==> src/rtl/router_rx_port.sv <==
// router_rx_port: drains whole packets (header, payload, parity) from one
// router output port, streams payload bytes downstream, checks address and
// parity, counts packets, and forces a read before the port's unread
// timeout can fire.
module router_rx_port #(
    parameter int ADDR     = 0,
    parameter int MAX_WAIT = 25
) (
    input  logic        clock,
    input  logic        reset,
    input  logic        valid_out,
    input  logic [7:0]  data_out,
    input  logic        stall,
    output logic        read_enb,
    output logic [7:0]  rx_data,
    output logic        rx_valid,
    output logic        rx_sop,
    output logic        rx_eop,
    output logic        pkt_done,
    output logic [5:0]  len_out,
    output logic        parity_err,
    output logic        addr_err,
    output logic        overrun,
    output logic [15:0] pkt_count
);

    localparam logic [2:0] IDLE     = 3'd0;
    localparam logic [2:0] RD_HDR   = 3'd1;
    localparam logic [2:0] HDR_WAIT = 3'd2;
    localparam logic [2:0] RD_PAY   = 3'd3;
    localparam logic [2:0] RD_PAR   = 3'd4;
    localparam logic [2:0] CHECK    = 3'd5;

    localparam logic [1:0] ADDR_B   = 2'(ADDR);
    localparam logic [4:0] WAIT_LIM = 5'(MAX_WAIT - 1);

    logic [2:0] state;
    logic       rd_d;
    logic [4:0] wait_cnt;
    logic [5:0] issued;
    logic [5:0] captured;
    logic [7:0] parity_acc;
    logic       addr_mismatch;
    logic       par_seen;
    logic       par_bad;
    logic       rd_state;
    logic       force_rd;
    logic       report;

    // Read gating: reads only from read states, never on an empty port, and
    // a pending timeout overrides downstream backpressure. The threshold is
    // a >= compare so a force raised in IDLE carries into RD_HDR and the
    // read lands on the next cycle.
    always_comb begin
        rd_state = (state == RD_HDR) || (state == RD_PAY) || (state == RD_PAR);
        force_rd = valid_out && (wait_cnt >= WAIT_LIM) && ((state == IDLE) || rd_state);
        read_enb = rd_state && valid_out && (!stall || force_rd);
        report   = (state == CHECK) && !rd_d && par_seen;
    end

    // Read-to-data alignment: the FIFO presents data one cycle after a read.
    always_ff @(posedge clock) begin
        if (reset) rd_d <= 1'b0;
        else       rd_d <= read_enb;
    end

    // Unread-timeout counter and sticky overrun flag.
    always_ff @(posedge clock) begin
        if (reset) begin
            wait_cnt <= '0;
            overrun  <= 1'b0;
        end else begin
            if (read_enb)
                wait_cnt <= '0;
            else if (valid_out && (state != HDR_WAIT) && (state != CHECK) && (wait_cnt != '1))
                wait_cnt <= wait_cnt + 5'd1;
            if (force_rd && stall)
                overrun <= 1'b1;
        end
    end

    // Packet sequencing, header decode and parity accumulation.
    always_ff @(posedge clock) begin
        if (reset) begin
            state         <= IDLE;
            issued        <= '0;
            len_out       <= '0;
            parity_acc    <= '0;
            addr_mismatch <= 1'b0;
            par_seen      <= 1'b0;
            par_bad       <= 1'b0;
        end else begin
            case (state)
                IDLE: begin
                    if (valid_out && (!stall || force_rd))
                        state <= RD_HDR;
                end
                RD_HDR: begin
                    if (read_enb)
                        state <= HDR_WAIT;
                end
                HDR_WAIT: begin
                    // header byte is on data_out this cycle
                    len_out       <= data_out[7:2];
                    parity_acc    <= data_out;
                    addr_mismatch <= (data_out[1:0] != ADDR_B);
                    issued        <= '0;
                    state         <= (data_out[7:2] == 6'd0) ? RD_PAR : RD_PAY;
                end
                RD_PAY: begin
                    if (rd_d)
                        parity_acc <= parity_acc ^ data_out;
                    if (read_enb) begin
                        issued <= issued + 6'd1;
                        if (issued == len_out - 6'd1)
                            state <= RD_PAR;
                    end
                end
                RD_PAR: begin
                    // the last payload byte may still be landing here
                    if (rd_d)
                        parity_acc <= parity_acc ^ data_out;
                    if (read_enb)
                        state <= CHECK;
                end
                CHECK: begin
                    if (rd_d) begin
                        par_bad  <= (data_out != parity_acc);
                        par_seen <= 1'b1;
                    end else if (par_seen) begin
                        par_seen <= 1'b0;
                        state    <= IDLE;
                    end
                end
                default: state <= IDLE;
            endcase
        end
    end

    // Payload presentation: every byte landing in RD_PAY/RD_PAR is payload.
    always_ff @(posedge clock) begin
        if (reset) begin
            rx_data  <= '0;
            rx_valid <= 1'b0;
            rx_sop   <= 1'b0;
            rx_eop   <= 1'b0;
            captured <= '0;
        end else begin
            rx_valid <= 1'b0;
            rx_sop   <= 1'b0;
            rx_eop   <= 1'b0;
            if (state == HDR_WAIT) begin
                captured <= '0;
            end else if (rd_d && ((state == RD_PAY) || (state == RD_PAR))) begin
                rx_valid <= 1'b1;
                rx_data  <= data_out;
                rx_sop   <= (captured == 6'd0);
                rx_eop   <= (captured == len_out - 6'd1);
                captured <= captured + 6'd1;
            end
        end
    end

    // Completion report: one-cycle pulse with status, plus the packet count.
    always_ff @(posedge clock) begin
        if (reset) begin
            pkt_done   <= 1'b0;
            parity_err <= 1'b0;
            addr_err   <= 1'b0;
            pkt_count  <= '0;
        end else begin
            pkt_done   <= report;
            parity_err <= report && par_bad;
            addr_err   <= report && addr_mismatch;
            if (report)
                pkt_count <= pkt_count + 16'd1;
        end
    end

endmodule

==> config.mk <==
export PLATFORM = asap7
export DESIGN_NAME = router_rx_port
export DESIGN_NICKNAME = d
export VERILOG_FILES = /design/src/rtl/router_rx_port.sv
export SDC_FILE = /design/constraint.sdc
export NUM_CORES = 1
export LEC_CHECK = 0
export ABC_CLOCK_PERIOD_IN_PS = 910
export BUFFER_PORTS_ARGS = -buffer_cell BUFx2_ASAP7_75t_R
export CORE_MARGIN = 2
export CORE_UTILIZATION = 50
export CORNER = WC
export DETAILED_ROUTE_END_ITERATION = 12
export MAX_ROUTING_LAYER = M5
export PLACE_DENSITY = 0.72
export SKIP_CTS_REPAIR_TIMING = 1
export SYNTH_ARGS = -nofsm -noshare
export SYNTH_HDL_FRONTEND = slang
export SYNTH_SLANG_ARGS = --single-unit
==> constraint.sdc <==
# times in ps, capacitances in fF
create_clock -name clock -period 910 [get_ports clock]
set_clock_uncertainty 5 [all_clocks]
set_input_delay 136.5 -clock clock [delete_from_list [all_inputs] [get_ports clock]]
set_output_delay 136.5 -clock clock [all_outputs]
set_load 2 [all_outputs]
==> implementation parameters, run 1 <==
Parameter                              Value

Finish
  Ratio of cells with drive above 1 in the final layout ... 0.345
  Layout Cells excl Fill ... 544
  Layout overhead on the synthesized area ... 9.06%
  Post-Route Utilization ... 0.572
  N_diodes ... 0
  Number of fillers in the final layout ... 538
  Layout net count ... 477

Floorplan
  Die extent in y ... 14.4 um
  Die outline area ... 207 um2
  Chip width ... 14.4 um
  Initial core utilization ... 0.525
  I/O pins ... 50
  Area of the core region ... about 100 um2
  FP Rows ... 37

Timing
  RSZ-0062 raised after global routing ... no
  Final hold vios ... 0
  Final Max Slew Viols ... 0
  Post-route setup slack ... 287 ps
  Max_slew headroom ... 0.288
  Share of the clock period used by the worst path ... 0.684
  Final total negative setup slack ... 0 ps
  Transition at the pin with the smallest max-transition slack ... 228 ps
  Fmax ... 1610 MHz
  Count of final setup violators ... 0
  Clock period minus final worst setup slack ... between 600 and 700 ps

Clock tree
  Number of levels in the clock H-tree ... 3
  CTS tree ... done
  Source-to-sink clock delay at the later pin of the worst-skew pair ... approximately 100 ps
  Clk slew on worst S/H paths ... 57 ps
  Largest buffer count on any clock path ... 2
  Number of clock sinks seen by CTS ... 69
  CTS root buffer ... BUFx2_ASAP7_75t_R
  Number of CTS-inserted buffers ... 9

Detailed routing
  Average via count per standard cell ... 6.59
  Total M3 wirelength after detailed routing ... 432 um
  Number of vias after detailed routing ... 3587
  Wire length reported by the detailed router ... 970 um
  Detail Route M4 WL ... between 90 and 100 um
  Starting DRC count in detailed routing ... 117
  Drt first pass iters ... 4
  Top layer in use ... M5
  Wire length on M2 ... 410 um
  DRT antenna net count ... 0
  WL per Instance ... 1.78 um
  Post-detailed-route DRC marker count ... 0

Global route
  First-pass GRT wire length ... 1560 um
  Number of global-route vias before repair ... 3308
  All-Layer GR Usage ... 0.0737
  Maximum number of pins on one net before global-route repair ... 47
  Global route overflow ... 0

Synthesis
  Post-synthesis average cell area ... 0.123 um2
  Number of synthesis warnings ... 1
  Cell area after synthesis ... 54.0 um2
  Number of library cell types mapped by synthesis ... 31
  Gate count after technology mapping ... 440
  Most used DFF post-synth ... DFFHQNx1_ASAP7_75t_R
  Total of flip-flops plus latches after synthesis ... 69
  Share of flip-flops with an asynchronous set or reset ... 0
  Total nets after synthesis ... 452
  Proportion of synthesized chip area in sequential cells ... 0.372

Worst setup path
  Maximum fanout count along the critical path ... 11
  Critical Path, Cell by Cell ... INVx1, AOI21x1, OAI21x1, OA21x2, BUFx2
  Category of the worst setup path launch point ... flip-flop
  CP Data Arrival Time ... 481 ps
  Crit path largest cell delay ... 135 ps
  CP delay by family, top ... flip-flops
  Worst EP required ... 769 ps
  Critical path endpoint category ... output port
  Buffers & Inverters on Critical Path ... 2
  CP max-delay cell ... DFFHQNx1_ASAP7_75t_R
  Register-to-register setup slack ... 300 ps
  Type of the worst setup path ... flip-flop to output port

Power
  Power share of the clock group ... 0.219
  Largest voltage drop on the vdd net ... about 0.0012 V
  Leak Pwr ... 784 nW
  Design Power ... between 0.2 and 0.25 mW
  Pwr/cell area ... 3950 nW/um2
  Combinational power share ... 0.384
  Portion of total power attributed to sequential cells ... 0.397
  Internal power ... about 0.15 mW
  NetSw ... 0.0771 mW
  Share of total power consumed by net switching ... 0.331

Place
  Cell Count Post-Placement ... roughly 530
  Number of buffer cells added on primary ports ... 49
  Weighted congestion at the end of routability-driven global placement ... 0.605
  Placement Setup Slack ... about 320 ps
  Half-perimeter wire length of the detailed placement result ... roughly 720 um

Min path
  Worst min path class ... primary input to flip-flop

Run
  Max Cap Violations ... 0

Outcome
  Status ... finished, final reports clean
## cells in the final DEF (no fill, tap or decap), drive strengths merged
| master | instances |
|---|---|
| AND2 | 21 |
| AND3 | 37 |
| AND4 | 9 |
| AO21 | 21 |
| AO221 | 1 |
| AO31 | 2 |
| AO32 | 1 |
| AOI21 | 12 |
| AOI211 | 1 |
| BUF | 63 |
| DFFHQN | 69 |
| INV | 68 |
| NAND2 | 34 |
| NOR2 | 7 |
| OA21 | 11 |
| OA211 | 21 |
| OA22 | 1 |
| OA31 | 1 |
| OAI21 | 11 |
| OR2 | 9 |
| OR3 | 25 |
| OR4 | 10 |
| OR5 | 7 |
| XNOR2 | 22 |
| XOR2 | 6 |
## registers in the layout, summed over array words and instances, names as in the netlist, 3 cells and up
name,cells
parity_acc,8
issued,6
state,3
pkt_count,16
wait_cnt,5
len_out,6
captured,6
rx_data,8
## final cells by class
| class | instances | area, um2 | area share |
|---|---|---|---|
| multi-input combinational | 270 | 28.4 | 0.481 |
| sequential | 69 | 20.1 | 0.341 |
| timing repair buffer | 50 | 3.65 | 0.0618 |
| inverter | 65 | 2.87 | 0.0487 |
| tap | 74 | 2.16 | 0.0366 |
| clock buffer | 13 | 1.53 | 0.0260 |
| clock inverter | 3 | 0.262 | 0.00445 |
## synth_stat cells (all sizes together) (9+ instances only)
cell type   n  area (um2)
AND2       21        1.90
AND3       37        3.27
AND4        9       0.919
AO21       21        1.84
AOI21      12        1.40
BUF        36        2.71
DFFHQN     69        20.1
INV        65        2.86
NAND2      34        2.97
OA21       11        1.12
OA211      21        2.45
OAI21      11        1.28
OR2         9       0.787
OR3        25        2.19
OR4        10        1.02
XNOR2      22        3.56
## kinds of logic after synthesis
| logic type | count (synthesis) | share of synthesized area |
|---|---|---|
| buffers and inverters | 101 | 0.103 |
| AO/OA/AOI/OAI | 83 | 0.173 |
| flip-flops | 69 | 0.372 |
| AND/OR/NAND/NOR | 159 | 0.268 |
| XOR/XNOR | 28 | 0.0836 |
## through the flow
stage | area, um2 | hold slack [ps]
2_1_floorplan | 54.0 | 71.3
3_3_place_gp | 57.2 | 73.6
3_5_place_dp | 57.2 | 74.7
4_1_cts | 58.9 | 63.1
5_1_grt | 58.9 | 55.8
6_report | 58.9 | 65.5
## power by group through the flow
| stage | registers [mW] | clock network (mW) | logic [mW] |
|---|---|---|---|
| after floorplan | 0.0909 | 0 | 0.0882 |
| after global placement | 0.0954 | 0 | 0.0884 |
| after detailed placement | 0.0956 | 0 | 0.0893 |
| after CTS | 0.0924 | 0.0515 | 0.0896 |
| after global routing | 0.0931 | 0.0543 | 0.0938 |
| final | 0.0924 | 0.0509 | 0.0895 |
## final timing paths
path                               from                          to  depth (start not counted)
max               state[0]$_SDFFE_PP0P_                    read_enb                          5
min                               reset  parity_acc[0]$_SDFFE_PP0P_                          2
max reg2reg       state[1]$_SDFFE_PP0P_  pkt_count[12]$_SDFFE_PP0P_                          6
min reg2reg  addr_mismatch$_SDFFE_PP0P_         addr_err$_SDFF_PP0_                          1
## metal layers
metal / global-route usage / up-vias
M7: - / -
M6: - / 0
M5: 0.0211 / 0
M4: 0.0280 / 36
M3: 0.102 / 163
M2: 0.127 / 1884
M1: - / 1504
No activity file was read; power rests on OpenSTA's default activity.
==> run 2, diff against run 1 <==
--- a/config.mk
+++ b/config.mk
@@ -5,7 +5,7 @@
 export SDC_FILE = /design/constraint.sdc
 export NUM_CORES = 1
 export LEC_CHECK = 0
-export ABC_CLOCK_PERIOD_IN_PS = 910
+export ABC_CLOCK_PERIOD_IN_PS = 606
 export BUFFER_PORTS_ARGS = -buffer_cell BUFx2_ASAP7_75t_R
 export CORE_MARGIN = 2
 export CORE_UTILIZATION = 50
==> constraint.sdc (replaced) <==
# times in ps, capacitances in fF
create_clock -name clock -period 606 [get_ports clock]
set_clock_uncertainty 5 [all_clocks]
set_input_delay 90.9 -clock clock [delete_from_list [all_inputs] [get_ports clock]]
set_output_delay 90.9 -clock clock [all_outputs]
set_load 2 [all_outputs]
==> implementation parameters, run 2 (synthesized netlist as in run 1, its figures left out) <==
Parameter                              Value

Worst setup path
  Crit path largest cell delay ... 89 ps (was 135 ps)
  Maximum fanout count along the critical path ... 10 (was 11)
  CP max-delay cell ... DFFHQNx1_ASAP7_75t_R (unchanged)
  Startpoint of the most critical register-to-register path ... rd_d$_SDFF_PP0_ (was state[1]$_SDFFE_PP0P_)
  Worst Reg-to-Reg Cells ... 6 (unchanged)
  Critical path endpoint category ... output port (unchanged)
  CP Data Arrival Time ... 467 ps (was 481 ps)
  Most repeated library cell on the critical path ... BUFx2_ASAP7_75t_R
  Critical Path Start ... state[0]$_SDFFE_PP0P_ (unchanged)
  Register-to-register setup slack ... 64 ps (was 300 ps)
  End of the worst register-to-register path ... pkt_count[10]$_SDFFE_PP0P_ (was pkt_count[12]$_SDFFE_PP0P_)
  Category of the worst setup path launch point ... flip-flop (unchanged)
  Critical Path, Cell by Cell ... BUFx2, INVx1, BUFx2, AOI21x1, OAI21x1, OA21x2, BUFx2 (was INVx1, AOI21x1, OAI21x1, OA21x2, BUFx2)
  Capture point of the critical path ... read_enb (unchanged)
  Worst EP required ... 510 ps (was 769 ps)
  Type of the worst setup path ... flip-flop to output port (unchanged)

Global route
  Global route overflow ... 0 (unchanged)
  All-Layer GR Usage ... 0.0770 (was 0.0737)
  First-pass GRT wire length ... 1640 um (was 1560 um)
  Number of global-route vias before repair ... 3504 (was 3308)
  Maximum number of pins on one net before global-route repair ... 47 (unchanged)

Power
  Leak Pwr ... 781 nW (was 784 nW)
  Largest voltage drop on the vdd net ... 0.00178 V (was 0.00116 V)
  Pwr/cell area ... 5680 nW/um2 (was 3950 nW/um2)

Finish
  N_diodes ... 0 (unchanged)
  Post-Route Utilization ... 0.571 (was 0.572)
  Most frequent standard cell in the layout excluding fill and tap cells ... DFFHQNx1_ASAP7_75t_R (unchanged)
  Most frequent cells in the layout ... DFFHQNx1_ASAP7_75t_R (69), BUFx2_ASAP7_75t_R (68), INVx1_ASAP7_75t_R (63) (was DFFHQNx1_ASAP7_75t_R (69), INVx1_ASAP7_75t_R (63), BUFx2_ASAP7_75t_R (59))
  Layout net count ... 484 (was 477)
  Number of flip-flops under the largest register name ... 16 (unchanged)
  Number of fillers in the final layout ... 568 (was 538)
  Largest registers ... pkt_count (16), parity_acc (8), rx_data (8) (unchanged)
  Ratio of cells with drive above 1 in the final layout ... 0.352 (was 0.345)
  Layout overhead on the synthesized area ... 8.90% (was 9.06%)
  Register with the most flip-flops ... pkt_count (unchanged)

Outcome
  Status ... finished, final reports clean (unchanged)

Timing
  Final Max Slew Viols ... 0 (unchanged)
  Share of the clock period used by the worst path ... 0.929
  Transition at the pin with the smallest max-transition slack ... 232 ps (was 228 ps)
  RSZ-0062 raised after global routing ... no (unchanged)
  Max_slew headroom ... 0.275 (was 0.288)
  Final total negative setup slack ... 0 ps (unchanged)
  Final hold vios ... 0 (unchanged)
  Clock period minus final worst setup slack ... approximately 560 ps
  Fmax ... 1780 MHz
  Count of final setup violators ... 0 (unchanged)

Floorplan
  FP Rows ... 37 (unchanged)
  Chip width ... 14.4 um (unchanged)
  Area of the core region ... 103 um2 (unchanged)
  Die outline area ... 207 um2 (unchanged)
  Initial core utilization ... 0.525 (unchanged)
  I/O pins ... 50 (unchanged)
  Die extent in y ... 14.4 um (unchanged)

Clock tree
  CTS tree ... done (unchanged)
  Largest buffer count on any clock path ... 2 (unchanged)
  Number of clock sinks seen by CTS ... 69 (unchanged)
  Number of levels in the clock H-tree ... 3 (unchanged)
  Clk slew on worst S/H paths ... 53 ps (was 57 ps)
  Source-to-sink clock delay at the later pin of the worst-skew pair ... 96 ps (was 101 ps)
  Number of CTS-inserted buffers ... 9 (unchanged)
  CTS root buffer ... BUFx2_ASAP7_75t_R (unchanged)

Place
  Number of buffer cells added on primary ports ... 49 (unchanged)
  Half-perimeter wire length of the detailed placement result ... 753 um (was 721 um)
  Weighted congestion at the end of routability-driven global placement ... 0.620 (was 0.605)

Detailed routing
  Post-detailed-route DRC marker count ... 0 (unchanged)
  Wire length reported by the detailed router ... 991 um (was 970 um)
  Drt first pass iters ... 3 (was 4)
  Starting DRC count in detailed routing ... 105 (was 117)
  Number of vias after detailed routing ... 3706 (was 3587)
  Average via count per standard cell ... 6.75 (was 6.59)
  WL per Instance ... 1.81 um (was 1.78 um)
  Detail Route M4 WL ... 83 um (was 92 um)
  Wire length on M2 ... 408 um (was 410 um)
  DRT antenna net count ... 0 (unchanged)
  Total M3 wirelength after detailed routing ... 472 um (was 432 um)

Run
  Max Cap Violations ... 0 (unchanged)

Min path
  Worst min path class ... primary input to flip-flop (unchanged)
## run 2: final cells by class
type,instances,area (um2),area share
inverters,65,2.87,0.0488
clock inverters,1,0.0729,0.00124
clock buffers,13,1.12,0.0191
flip-flops and latches,69,20.1,0.342
well taps,74,2.16,0.0367
repair buffers,57,4.16,0.0706
multi-input cells,270,28.4,0.482
## run 2: how the worst min path moves through the flow
stage / cells after the start / from / end / slack, ps
after floorplan: 1 / overrun$_SDFFE_PP0P_ / overrun$_SDFFE_PP0P_ / 71
after global placement: 1 / overrun$_SDFFE_PP0P_ / overrun$_SDFFE_PP0P_ / 73
after detailed placement: 1 / addr_mismatch$_SDFFE_PP0P_ / addr_err$_SDFF_PP0_ / 75
after CTS: 2 / reset / parity_acc[0]$_SDFFE_PP0P_ / 24
after global routing: 2 / reset / parity_acc[0]$_SDFFE_PP0P_ / 17
final: 2 / reset / parity_acc[0]$_SDFFE_PP0P_ / 25
## run 2: where the power goes
| group | internal [mW] | switching (mW) |
|---|---|---|
| sequential | 0.123 | 0.0111 |
| clock | 0.0224 | 0.0349 |
| combinational | 0.0751 | 0.0666 |
## run 2: through the flow
| stage | setup WS, ps | instances | cell area (um2) | total power, mW | hold slack, ps |
|---|---|---|---|---|---|
| floorplan | 105 | 440 | 54.0 | 0.269 | 71.3 |
| global placement | 81.6 | 535 | 57.7 | 0.279 | 73.5 |
| detailed placement | 75.2 | 535 | 57.7 | 0.281 | 74.5 |
| CTS | 43.0 | 549 | 58.9 | 0.335 | 23.5 |
| global route | 21.6 | 549 | 58.9 | 0.347 | 17.3 |
| finish | 42.9 | 549 | 58.9 | 0.334 | 25.5 |
## run 2: routing by layer
layer / part of all wire / vias up / track usage
M7: 0 / - / -
M6: 0 / 0 / -
M5: 0.026 / 0 / 0.0192
M4: 0.084 / 30 / 0.0274
M3: 0.48 / 162 / 0.113
M2: 0.41 / 1998 / 0.130
M1: - / 1516 / -
## run 2: critical path, delay by kind of cell (launching register included)
kind | cells | cell delay (ps)
AO/OA/AOI/OAI | 3 | 117
flip-flops | 1 | 89
buffers and inverters | 4 | 163
==> run 3, diff against run 2 <==
--- a/config.mk
+++ b/config.mk
@@ -8,11 +8,12 @@
 export ABC_CLOCK_PERIOD_IN_PS = 606
 export BUFFER_PORTS_ARGS = -buffer_cell BUFx2_ASAP7_75t_R
 export CORE_MARGIN = 2
-export CORE_UTILIZATION = 50
+export CORE_UTILIZATION = 59
 export CORNER = WC
 export DETAILED_ROUTE_END_ITERATION = 12
+export GPL_TIMING_DRIVEN = 1
 export MAX_ROUTING_LAYER = M5
-export PLACE_DENSITY = 0.72
+export PLACE_DENSITY = 0.82
 export SKIP_CTS_REPAIR_TIMING = 1
 export SYNTH_ARGS = -nofsm -noshare
 export SYNTH_HDL_FRONTEND = slang
==> implementation parameters, run 3 (synthesized netlist as in run 1, its figures left out) <==
Parameter                              Value

Timing
  RSZ-0062 raised after global routing ... no (unchanged)
  Clock period minus final worst setup slack ... 547 ps (was 563 ps)
  Count of final setup violators ... 0 (unchanged)
  Final hold vios ... 0 (unchanged)
  Transition at the pin with the smallest max-transition slack ... 230 ps (was 232 ps)
  Max_slew headroom ... 0.281 (was 0.275)
  Final Max Slew Viols ... 0 (unchanged)
  Post-route setup slack ... 58.5 ps (was 42.9 ps)
  Final total negative setup slack ... 0 ps (unchanged)
  Fmax ... 1830 MHz (was 1780 MHz)
  Share of the clock period used by the worst path ... 0.903 (was 0.929)

Clock tree
  CTS root buffer ... BUFx2_ASAP7_75t_R (unchanged)
  CTS tree ... done (unchanged)
  Source-to-sink clock delay at the later pin of the worst-skew pair ... 100 ps (was 96 ps)
  Number of levels in the clock H-tree ... 3 (unchanged)
  Number of clock sinks seen by CTS ... 69 (unchanged)
  Number of CTS-inserted buffers ... 9 (unchanged)
  Largest buffer count on any clock path ... 2 (unchanged)
  Clk slew on worst S/H paths ... 63 ps (was 53 ps)

Floorplan
  Die outline area ... 184 um2 (was 207 um2)
  Initial core utilization ... 0.619 (was 0.525)
  Chip width ... 13.6 um (was 14.4 um)
  Die extent in y ... 13.6 um (was 14.4 um)
  I/O pins ... 50 (unchanged)
  FP Rows ... 34 (was 37)
  Area of the core region ... 87.2 um2 (was 103 um2)

Detailed routing
  Average via count per standard cell ... 6.91 (was 6.75)
  WL per Instance ... 1.79 um (was 1.81 um)
  Post-detailed-route DRC marker count ... 0 (unchanged)
  Starting DRC count in detailed routing ... 102 (was 105)
  Wire length reported by the detailed router ... 969 um (was 991 um)
  Number of vias after detailed routing ... 3744 (was 3706)
  Drt first pass iters ... 3 (unchanged)
  Detail Route M4 WL ... 97 um (was 83 um)
  Total M3 wirelength after detailed routing ... 455 um (was 472 um)
  Top layer in use ... M5 (unchanged)
  DRT antenna net count ... 0 (unchanged)
  Wire length on M2 ... 379 um (was 408 um)

Finish
  Largest registers ... pkt_count (16), parity_acc (8), rx_data (8) (unchanged)
  N_diodes ... 0 (unchanged)
  Number of flip-flops under the largest register name ... 16 (unchanged)
  Ratio of cells with drive above 1 in the final layout ... 0.350 (was 0.352)
  Layout net count ... 481 (was 484)
  Post-Route Utilization ... 0.679 (was 0.571)
  Register with the most flip-flops ... pkt_count (unchanged)
  Final std cell area, no fill ... 59.3 um2 (was 58.9 um2)
  Layout overhead on the synthesized area ... 9.63% (was 8.90%)
  Most frequent standard cell in the layout excluding fill and tap cells ... DFFHQNx1_ASAP7_75t_R (unchanged)
  Most frequent cells in the layout ... DFFHQNx1_ASAP7_75t_R (69), INVx1_ASAP7_75t_R (63), BUFx2_ASAP7_75t_R (62) (was DFFHQNx1_ASAP7_75t_R (69), BUFx2_ASAP7_75t_R (68), INVx1_ASAP7_75t_R (63))

Place
  Weighted congestion at the end of routability-driven global placement ... 0.630 (was 0.620)
  Placement Setup Slack ... 73.3 ps (was 75.2 ps)
  Placed instance area ... 57.3 um2 (was 57.7 um2)
  Half-perimeter wire length of the detailed placement result ... 732 um (was 753 um)
  Number of buffer cells added on primary ports ... 49 (unchanged)

Worst setup path
  Maximum fanout count along the critical path ... 10 (unchanged)
  Crit path largest cell delay ... 123 ps (was 89 ps)
  CP Data Arrival Time ... 618 ps (was 467 ps)
  Worst Reg-to-Reg Cells ... 6 (unchanged)
  Critical path endpoint category ... flip-flop (was output port)
  End of the worst register-to-register path ... pkt_count[10]$_SDFFE_PP0P_ (unchanged)
  Startpoint of the most critical register-to-register path ... rd_d$_SDFF_PP0_ (unchanged)
  Most repeated library cell on the critical path ... OR5x1_ASAP7_75t_R (was BUFx2_ASAP7_75t_R)
  CP max-delay cell ... OR5x1_ASAP7_75t_R (was DFFHQNx1_ASAP7_75t_R)
  Type of the worst setup path ... flip-flop to flip-flop (was flip-flop to output port)
  Worst EP required ... 677 ps (was 510 ps)
  Capture point of the critical path ... pkt_count[10]$_SDFFE_PP0P_ (was read_enb)
  Category of the worst setup path launch point ... flip-flop (unchanged)
  Critical Path, Cell by Cell ... INVx2, OR5x1, OR5x1, OR4x1, NAND2x1, AND3x2 (was BUFx2, INVx1, BUFx2, AOI21x1, OAI21x1, OA21x2, BUFx2)
  Register-to-register setup slack ... 59 ps (was 64 ps)
  Critical Path Start ... rd_d$_SDFF_PP0_ (was state[0]$_SDFFE_PP0P_)

Global route
  First-pass GRT wire length ... 1600 um (was 1640 um)
  Number of global-route vias before repair ... 3488 (was 3504)
  Global route overflow ... 0 (unchanged)
  Maximum number of pins on one net before global-route repair ... 47 (unchanged)
  All-Layer GR Usage ... 0.0857 (was 0.0770)

Power
  Leak Pwr ... 795 nW (was 781 nW)
  Pwr/cell area ... 6040 nW/um2 (was 5680 nW/um2)
  Largest voltage drop on the vdd net ... 0.00222 V (was 0.00178 V)

Outcome
  Status ... finished, final reports clean (unchanged)

Min path
  Worst min path class ... primary input to flip-flop (unchanged)

Run
  Max Cap Violations ... 0 (unchanged)
[run 3: worst max-delay path, delay by kind of cell, from the launching register on]
kind | cells | cell delay [ps]
flip-flops | 1 | 106
AND/OR/NAND/NOR | 5 | 381
buffers and inverters | 1 | 30
[run 3: final cells by class]
type | count | area (um2)
sequential | 69 | 20.1
inverter | 65 | 2.87
timing repair buffer | 54 | 3.95
clock inverter | 5 | 0.437
clock buffer | 11 | 1.53
multi-input combinational | 270 | 28.4
tap | 68 | 1.98
fill | 467 | 28.0
[run 3: how the worst min path moves through the flow]
stage,to,cells after the start,startpoint
final,parity_acc[0]$_SDFFE_PP0P_,2,reset
after detailed placement,addr_err$_SDFF_PP0_,1,addr_mismatch$_SDFFE_PP0P_
after floorplan,overrun$_SDFFE_PP0P_,1,overrun$_SDFFE_PP0P_
after global routing,parity_acc[0]$_SDFFE_PP0P_,3,data_out[0]
after CTS,parity_acc[0]$_SDFFE_PP0P_,3,data_out[0]
after global placement,addr_err$_SDFF_PP0_,1,addr_mismatch$_SDFFE_PP0P_
[run 3: metrics by stage]
step / power [mW] / hold WS (ps) / cells
final: 0.358 / 19.6 / 542
after detailed placement: 0.279 / 75.9 / 526
after floorplan: 0.269 / 71.3 / 440
after global placement: 0.278 / 75.0 / 526
after CTS: 0.358 / 17.5 / 542
after global routing: 0.370 / 13.3 / 542
[run 3: metal layers]
layer / track usage / up-vias
M1: - / 1511
M2: 0.145 / 1981
M3: 0.126 / 216
M4: 0.0248 / 36
M5: 0.0265 / 0
M6: - / 0
M7: - / -
[run 3: report_power, final]
part | total (mW) | switching (mW) | internal, mW | leakage, nW
Sequential | 0.135 | 0.0112 | 0.123 | 176
Combinational | 0.141 | 0.0660 | 0.0740 | 584
Clock | 0.0825 | 0.0412 | 0.0412 | 35.4
Total | 0.358 | 0.118 | 0.239 | 795
